$ cat config.mk
export PLATFORM = asap7
export DESIGN_NAME = hex_display_reader
export DESIGN_NICKNAME = d
export VERILOG_FILES = /design/src/rtl/hex_display_reader.sv
export SDC_FILE = /design/constraint.sdc
export NUM_CORES = 1
export LEC_CHECK = 0
export BUFFER_PORTS_ARGS = -buffer_cell BUFx2_ASAP7_75t_R
export CAP_MARGIN = 20
export CORE_ASPECT_RATIO = 1.2
export CORE_MARGIN = 3
export CORE_UTILIZATION = 65
export CORNER = BC
export DETAILED_ROUTE_END_ITERATION = 10
export GPL_TIMING_DRIVEN = 0
export MAX_ROUTING_LAYER = M5
export PLACE_DENSITY = 0.88
export SLEW_MARGIN = 20
export SYNTH_ARGS = -nofsm -noshare
export SYNTH_HDL_FRONTEND = slang
export SYNTH_SLANG_ARGS = --single-unit
$ cat constraint.sdc
# times in ps, capacitances in fF
create_clock -name ADC_CLK_10 -period 960 [get_ports ADC_CLK_10]
set_clock_uncertainty 5 [all_clocks]
set_input_delay 288 -clock ADC_CLK_10 [delete_from_list [all_inputs] [get_ports ADC_CLK_10]]
set_output_delay 288 -clock ADC_CLK_10 [all_outputs]
set_load 0.5 [all_outputs]
$ cat src/rtl/hex_display_reader.sv
// Reads back the six active-low seven-segment buses, decodes each to a hex
// nibble and publishes a frame once all 48 bits have been stable long enough.
module hex_display_reader #(
  parameter int unsigned STABLE_CYCLES = 4
) (
  input  logic        ADC_CLK_10,
  input  logic        Rn,
  input  logic [7:0]  HEX0,
  input  logic [7:0]  HEX1,
  input  logic [7:0]  HEX2,
  input  logic [7:0]  HEX3,
  input  logic [7:0]  HEX4,
  input  logic [7:0]  HEX5,
  output logic [23:0] value,
  output logic [5:0]  blank,
  output logic [5:0]  dp,
  output logic [5:0]  invalid,
  output logic        valid,
  output logic [7:0]  err_count
);

  localparam logic [7:0] C_THRESH = 8'(STABLE_CYCLES - 1);

  typedef enum logic {SETTLE, LOCKED} state_t;

  state_t      r_state;
  state_t      w_nextState;
  logic [47:0] r_samp;
  logic [47:0] r_pub;
  logic [7:0]  r_cnt;
  logic        r_first;
  logic [23:0] r_value;
  logic [5:0]  r_blank;
  logic [5:0]  r_dp;
  logic [5:0]  r_invalid;
  logic        r_valid;
  logic [7:0]  r_errCount;

  logic [47:0] w_frame;
  logic        w_match;
  logic        w_publish;
  logic [23:0] w_value;
  logic [5:0]  w_blank;
  logic [5:0]  w_dp;
  logic [5:0]  w_invalid;

  // Returns {invalid, blank, nibble}; unknown glyphs and blanks read as 0.
  function automatic logic [5:0] decodeGlyph(input logic [6:0] seg);
    case (seg)
      7'h40: decodeGlyph = 6'h00;
      7'h79: decodeGlyph = 6'h01;
      7'h24: decodeGlyph = 6'h02;
      7'h30: decodeGlyph = 6'h03;
      7'h19: decodeGlyph = 6'h04;
      7'h12: decodeGlyph = 6'h05;
      7'h02: decodeGlyph = 6'h06;
      7'h78: decodeGlyph = 6'h07;
      7'h00: decodeGlyph = 6'h08;
      7'h10: decodeGlyph = 6'h09;
      7'h08: decodeGlyph = 6'h0A;
      7'h03: decodeGlyph = 6'h0B;
      7'h46: decodeGlyph = 6'h0C;
      7'h21: decodeGlyph = 6'h0D;
      7'h06: decodeGlyph = 6'h0E;
      7'h0E: decodeGlyph = 6'h0F;
      7'h7F: decodeGlyph = 6'h10;
      default: decodeGlyph = 6'h20;
    endcase
  endfunction

  assign w_frame = {HEX5, HEX4, HEX3, HEX2, HEX1, HEX0};
  assign w_match = (w_frame == r_samp);

  always_comb begin
    logic [5:0] dec;
    w_value   = '0;
    w_blank   = '0;
    w_dp      = '0;
    w_invalid = '0;
    for (int n = 0; n < 6; n++) begin
      dec             = decodeGlyph(w_frame[n*8 +: 7]);
      w_value[n*4 +: 4] = dec[3:0];
      w_blank[n]      = dec[4];
      w_invalid[n]    = dec[5];
      w_dp[n]         = ~w_frame[n*8 + 7];
    end
  end

  // A stable frame identical to the last published one locks silently.
  always_comb begin
    w_nextState = r_state;
    w_publish   = 1'b0;
    case (r_state)
      SETTLE: begin
        if (w_match && (r_cnt == C_THRESH)) begin
          w_nextState = LOCKED;
          w_publish   = r_first || (w_frame != r_pub);
        end
      end
      LOCKED: begin
        if (!w_match) w_nextState = SETTLE;
      end
      default: w_nextState = SETTLE;
    endcase
  end

  always_ff @(posedge ADC_CLK_10 or negedge Rn) begin
    if (!Rn) begin
      r_state    <= SETTLE;
      r_samp     <= '0;
      r_pub      <= '0;
      r_cnt      <= '0;
      r_first    <= 1'b1;
      r_value    <= '0;
      r_blank    <= '0;
      r_dp       <= '0;
      r_invalid  <= '0;
      r_valid    <= 1'b0;
      r_errCount <= '0;
    end else begin
      r_state <= w_nextState;
      r_samp  <= w_frame;
      r_valid <= w_publish;
      if (!w_match)            r_cnt <= '0;
      else if (r_cnt != 8'hFF) r_cnt <= r_cnt + 8'd1;
      if (w_publish) begin
        r_value   <= w_value;
        r_blank   <= w_blank;
        r_dp      <= w_dp;
        r_invalid <= w_invalid;
        r_pub     <= w_frame;
        r_first   <= 1'b0;
        if ((|w_invalid) && (r_errCount != 8'hFF)) r_errCount <= r_errCount + 8'd1;
      end
    end
  end

  assign value     = r_value;
  assign blank     = r_blank;
  assign dp        = r_dp;
  assign invalid   = r_invalid;
  assign valid     = r_valid;
  assign err_count = r_errCount;

endmodule

==> impl_metrics.env, run 1 <==
export IMPL_crit_slowest_cell="OR4x1"
export IMPL_vias_per_cell=7.42
export IMPL_fin_crit_sh_pct=53.4
export IMPL_grt_pass1_wl_mm=4.92
export IMPL_p_total_uw=485
export IMPL_relSlewSlack_pct=57.6
export IMPL_synth_seq_cells=157
export IMPL_synth_most_common_cell="DFFASRHQNx1"
export IMPL_placed_cell_area_um2=156
export IMPL_arrival_ps=553
export IMPL_cts_sinks=157
export IMPL_dp_hpwl_mm=2.52
export IMPL_h_tree_depth=4
export IMPL_cts_resized=0
export IMPL_cp_max_fo=10
export IMPL_setup_viol=0
export IMPL_die_area_um2=424
export IMPL_synthArstFlopShare_pct=100
export IMPL_slowest_delay_ps=30
export IMPL_cp_end_kind="flop"
export IMPL_antenna_cells=0
export IMPL_fin_setup_tns_ps=0
export IMPL_drc=0
export IMPL_avgSynthCellArea_um2=0.146
export IMPL_die_y_um=22.0
export IMPL_cts_tree="done"
export IMPL_io_buffers=100
export IMPL_io_pins=101
export IMPL_ys_seq_area_share_pct=43.1
export IMPL_maxSlewViolCount=0
export IMPL_synth_top_area_cell="DFFASRHQNx1"
export IMPL_fin_area_um2=161
export IMPL_firstDrtPassIters=4
export IMPL_cts_buffers=17
export IMPL_synthTopCellsByCount="157 x DFFASRHQNx1, 110 x INVx1, 90 x OA21x2, 74 x NAND2x1, 52 x XOR2x2"
export IMPL_ys_flop_type="DFFASRHQNx1"
export IMPL_synth_warning_count=1
export IMPL_root_buffer="BUFx4"
export IMPL_synth_cell_types=43
export IMPL_required_ps=1000
export IMPL_crit_type="in -> reg"
export IMPL_cp_start_kind="input port"
export IMPL_vias=9997
export IMPL_cellLeakagePower_uw=0.0971
export IMPL_fin_crit_ps=513
export IMPL_nFillCells=1016
export IMPL_routed_wirelength_mm=3.25
export IMPL_tightestPinTransition_ps=136
export IMPL_core_um2=207
export IMPL_syn_inst=942
export IMPL_cts_hold_buf=0
export IMPL_min_path_type="reg -> reg"
export IMPL_clk_latency_ps=64
export IMPL_die_x_um=19.3
export IMPL_path_cells="BUFx2, BUFx3, XNOR2x2, OR4x1, OR4x1, OR4x1, NOR2x1, OR3x1, BUFx6f, INVx4, BUFx12f, BUFx12f, NAND2x2, OA21x2"
export IMPL_synth_area_leaders="DFFASRHQNx1 43%, OA21x2 6.7%, XOR2x2 6.0%"
export IMPL_clk_pin_slew_ps=12
export IMPL_grt_max_degree=58
export IMPL_clock_path_buffers=2
export IMPL_fmax_mhz=1950
export IMPL_rows=58
export IMPL_cpMostUsedCell="OR4x1"
export IMPL_syn_cell_area_um2=138
export IMPL_hold_violations=0
export IMPL_peakVddDrop_uv=1500
export IMPL_gp_congestion=0.655
export IMPL_nets=1269
export IMPL_power_density_nw_per_um2=3010
export IMPL_drive_gt1_share_pct=35.3
export IMPL_area_delta_synth_final_pct=16.9
export IMPL_cap_violations=0
export IMPL_grt_pass1_vias=9116
export IMPL_drt_iter0_markers=252
export IMPL_overflow=0
export IMPL_status="finished clean"
export IMPL_yosysTopAreaCellShare_pct=43.1
export IMPL_ant_nets=0
export IMPL_detail_route_wl_per_cell_um=2.41
export IMPL_initial_core_util_pct=66.6
export IMPL_grtUsageTotal_pct=11.9
export IMPL_cts_setup_buffers=0
export IMPL_rsz0062_at_grt="false"
-- flip-flops by register name, indices dropped and copies added (netlist names) --
signal	cells
blank	6
dp	6
err_count	8
invalid	6
r_cnt	8
r_first	1
r_pub	48
r_samp	48
r_state	1
valid	1
value	24
-- power breakdown --
group	switching, uW	internal, uW	leakage, uW
Clock	108	116	0.00448
Sequential	1.79	182	0.0182
Combinational	44.3	32.6	0.0744
Total	154	331	0.0971
-- per-stage QoR --
stage	std cells	hold WS [ps]	setup WS, ps	util [%]
6_report	1348	35.2	447	77.8
5_1_grt	1348	36.4	447	77.8
4_1_cts	1348	35.1	456	77.8
3_5_place_dp	1316	34.9	395	75.3
3_3_place_gp	1314	34.6	394	75.0
2_1_floorplan	1098	33.1	435	-
-- logic make-up (layout without fill, tap and decap cells) --
group,count (synthesis),in the layout,share of synthesized area (%)
other cells,1,157,0.0317
xor+xnor,95,95,11.2
buf+inv,175,309,7.83
flops,157,157,43.1
simple gates,343,343,24.0
compound gates,171,171,13.9
-- layer usage --
layer | vias to the layer above | track usage, % | wire [um]
M7 | - | - | 0
M6 | 0 | - | 0
M5 | 0 | 2.66 | 122
M4 | 96 | 2.59 | 396
M3 | 772 | 20.2 | 1740
M2 | 5526 | 18.5 | 988
M1 | 3603 | - | -
-- final timing paths --
path,start,end,slack [ps],depth (start not counted)
min in group asynchronous,Rn,err_count[7],228,1
min reg2reg,value[9],value[9],35,1
min,value[9],value[9],35,1
max,HEX2[6],dp[3],447,14
max in group asynchronous,Rn,r_first,616,2
max reg2reg,r_pub[13],dp[3],654,12
-- critical path, delay by kind of cell --
family | cells | cell delay, ps
simple gates | 6 | 120
buf+inv | 6 | 84
xor+xnor | 1 | 27
compound gates | 1 | 17
-- cell usage in the layout, fill, tap and decap left out, drive strengths merged, types with 3 or more instances in the layout --
cell type and n:
AND3 48, INV 123, AO21 18, AO32 4, OAI22 7, NAND2 80, OR4 29, AOI21 11
NOR2 35, NAND3 3, AND4 45, OR5 19, OAI21 12, OA21 90, OA211 8, XOR2 52
BUF 185, AND5 21, AOI211 6, OR3 22, OR2 24, AND2 15, TIEHI 157, XNOR2 43
AO22 8, DFFASRHQN 157
-- area by class of cell --
class	count	area, um^2	area share (%)
inverters	111	4.90	3.04
tie cells	157	6.87	4.26
plain buffers	64	5.90	3.66
repair buffers	102	7.96	4.94
clock buffers	19	3.67	2.28
well taps	116	3.38	2.10
multi-input cells	609	67.6	41.9
clock inverters	13	1.49	0.922
flip-flops and latches	157	59.5	36.9
Note: power is estimated with default switching activity, not from simulation.
==> run 2, diff against run 1 <==
ABC_AREA = 1   (was default)
CORE_UTILIZATION = 55   (was 65)
PLACE_DENSITY = 0.79   (was 0.88)
clock period = 450 ps   (was 960 ps; I/O delays follow)
==> impl_metrics.env, run 2 <==
export IMPL_status="finished clean"
export IMPL_rsz0062_at_grt="false"
export IMPL_cpMostUsedCell="NAND2x1"
export IMPL_clk_latency_ps=66
export IMPL_placed_cell_area_um2=187
export IMPL_required_ps=491
export IMPL_drive_gt1_share_pct=24.1
export IMPL_seq_area_um2=59.5
export IMPL_grt_pass1_vias=10600
export IMPL_cts_resized=0
export IMPL_slowest_delay_ps=27
export IMPL_clock_path_buffers=2
export IMPL_ant_nets=0
export IMPL_cts_hold_buf=0
export IMPL_syn_inst=1293
export IMPL_setup_viol=0
export IMPL_die_area_um2=553
export IMPL_synth_warning_count=1
export IMPL_power_density_nw_per_um2=5850
export IMPL_layout_commonest_cell="NOR2x1"
export IMPL_root_buffer="BUFx4"
export IMPL_synthXorXnorAreaFrac_pct=10.3
export IMPL_hold_ws_ps=33.3
export IMPL_cts_buffers=17
export IMPL_synth_most_common_cell="NOR2x1"
export IMPL_crit_type="in -> reg"
export IMPL_avgSynthCellArea_um2=0.130
export IMPL_dp_hpwl_mm=3.03
export IMPL_final_cell_mix="308 x NOR2x1, 201 x NAND2x1, 157 x DFFASRHQNx1, 157 x TIEHIx1, 153 x INVx1"
export IMPL_cts_sinks=157
export IMPL_core_um2=301
export IMPL_cap_violations=0
export IMPL_cts_tree="done"
export IMPL_overflow=0
export IMPL_nets=1620
export IMPL_die_x_um=22.0
export IMPL_firstDrtPassIters=4
export IMPL_wl_m2_mm=1.31
export IMPL_cp_max_fo=10
export IMPL_multi_input_area_um2=96.1
export IMPL_fin_crit_sh_pct=75.0
export IMPL_gp_congestion=0.628
export IMPL_maxSlewViolCount=0
export IMPL_cellLeakagePower_uw=0.114
export IMPL_fin_util_pct=63.9
export IMPL_fmax_mhz=2960
export IMPL_synthTopCellsByCount="308 x NOR2x1, 201 x NAND2x1, 157 x DFFASRHQNx1, 153 x INVx1, 76 x AO21x1"
export IMPL_fin_setup_tns_ps=0
export IMPL_h_tree_depth=4
export IMPL_clk_pin_slew_ps=15
export IMPL_vias_per_cell=6.64
export IMPL_wl_m3_mm=1.96
export IMPL_cp_end_kind="flop"
export IMPL_synthSimpleGateAreaFrac_pct=36.6
export IMPL_critPathTopFamily="simple AND/OR/NAND/NOR gates"
export IMPL_synth_cell_types=39
export IMPL_grt_pass1_wl_mm=5.79
export IMPL_tightestPinTransition_ps=110
export IMPL_hold_violations=0
export IMPL_wl_m4_um=420
export IMPL_synth_compound_area_share_pct=10.2
export IMPL_nFillCells=1682
export IMPL_io_pins=101
export IMPL_synth_comb_area_leader="simple AND/OR/NAND/NOR gates"
export IMPL_ys_flop_type="DFFASRHQNx1"
export IMPL_min_path_type="reg -> reg"
export IMPL_synthArstFlopShare_pct=100
export IMPL_peakVddDrop_uv=3150
export IMPL_cp_start_kind="input port"
export IMPL_area_delta_synth_final_pct=14.4
export IMPL_arrival_ps=379
export IMPL_drc=0
export IMPL_drt_iter0_markers=230
export IMPL_fin_crit_ps=338
export IMPL_critPathBufInv=4
export IMPL_grt_max_degree=60
export IMPL_initial_core_util_pct=55.9
export IMPL_crit_slowest_cell="AOI21x1"
export IMPL_die_y_um=25.2
export IMPL_relSlewSlack_pct=65.5
export IMPL_cts_setup_buffers=0
export IMPL_fin_area_um2=192
export IMPL_grtUsageTotal_pct=10.7
export IMPL_synth_area_leaders="DFFASRHQNx1 35%, NOR2x1 16%, NAND2x1 10%"
export IMPL_rows=70
export IMPL_yosysTopAreaCellShare_pct=35.4
export IMPL_routed_wirelength_mm=3.78
export IMPL_io_buffers=100
export IMPL_syn_cell_area_um2=168
export IMPL_antenna_cells=0
export IMPL_synth_adder_area_share_pct=0
export IMPL_synth_seq_cells=157
export IMPL_vias=11400
export IMPL_synth_top_area_cell="DFFASRHQNx1"
export IMPL_detail_route_wl_per_cell_um=2.19
export IMPL_ys_seq_area_share_pct=35.4
export IMPL_path_cells="BUFx2, BUFx3, INVx2, NAND2x1, INVx1, OA21x2, NOR2x1, NAND2x1, NOR2x1, AOI21x1, NAND2x1, NOR2x2, OAI21x1, NAND2x1"
-- run 2: cell count changes in the layout (fill, tap and decap cells not counted), sizes merged, moves of 15 or more --
| cell | before | now |
|---|---|---|
| NAND2 | 80 | 205 |
| INV | 123 | 165 |
| AND2 | 15 | 30 |
| OR2 | 24 | 5 |
| OR3 | 22 | 1 |
| AND5 | 21 | 5 |
| AND3 | 48 | 21 |
| NAND3 | 3 | 36 |
| AND4 | 45 | 6 |
| OR4 | 29 | 8 |
| NOR2 | 35 | 311 |
| OA21 | 90 | 9 |
| AO21 | 18 | 92 |
| OR5 | 19 | 3 |
-- run 2: worst paths after layout --
path / start / endpoint / slack (ps) / cells after the start
max in group asynchronous: Rn / r_first / 252 / 2
worst max-delay path: HEX0[6] / err_count[1] / 112 / 14
worst min-delay path: value[23] / value[23] / 33 / 1
min in group asynchronous: Rn / value[19] / 75 / 1
worst max register to register: r_samp[34] / r_pub[15] / 169 / 11
worst min register to register: value[23] / value[23] / 33 / 1
-- run 2: metrics by stage --
step           total power, uW  cells  worst slack [ps]
2_1_floorplan              596   1449               107
3_3_place_gp               642   1689              23.6
3_5_place_dp               641   1691              54.4
4_1_cts                   1130   1723               117
5_1_grt                   1150   1723               108
6_report                  1130   1723               112
-- run 2: logic make-up after synthesis --
group / count (synthesis)
AO/OA/AOI/OAI: 163
other: 1
XOR/XNOR: 108
flip-flops: 157
buffers and inverters: 217
AND/OR/NAND/NOR: 647
-- run 2: metal layers --
metal	track usage, %	share of wire, %
M4	2.58	11
M6	-	0
M7	-	0
M3	17.7	52
M2	17.6	35
M5	1.70	2.5
-- run 2: cell type report --
cell class | count | area share, %
tie | 157 | 3.57
sequential | 157 | 30.9
clock buffer | 22 | 2.15
inverter | 156 | 3.58
tap | 140 | 2.12
clock inverter | 10 | 0.606
timing repair buffer | 102 | 4.14
buffer | 61 | 2.96
multi-input combinational | 918 | 50.0
-- run 2: report_power, final --
| group | internal (uW) | switching [uW] |
|---|---|---|
| Clock | 268 | 225 |
| Sequential | 405 | 4.97 |
| Combinational | 86.7 | 136 |
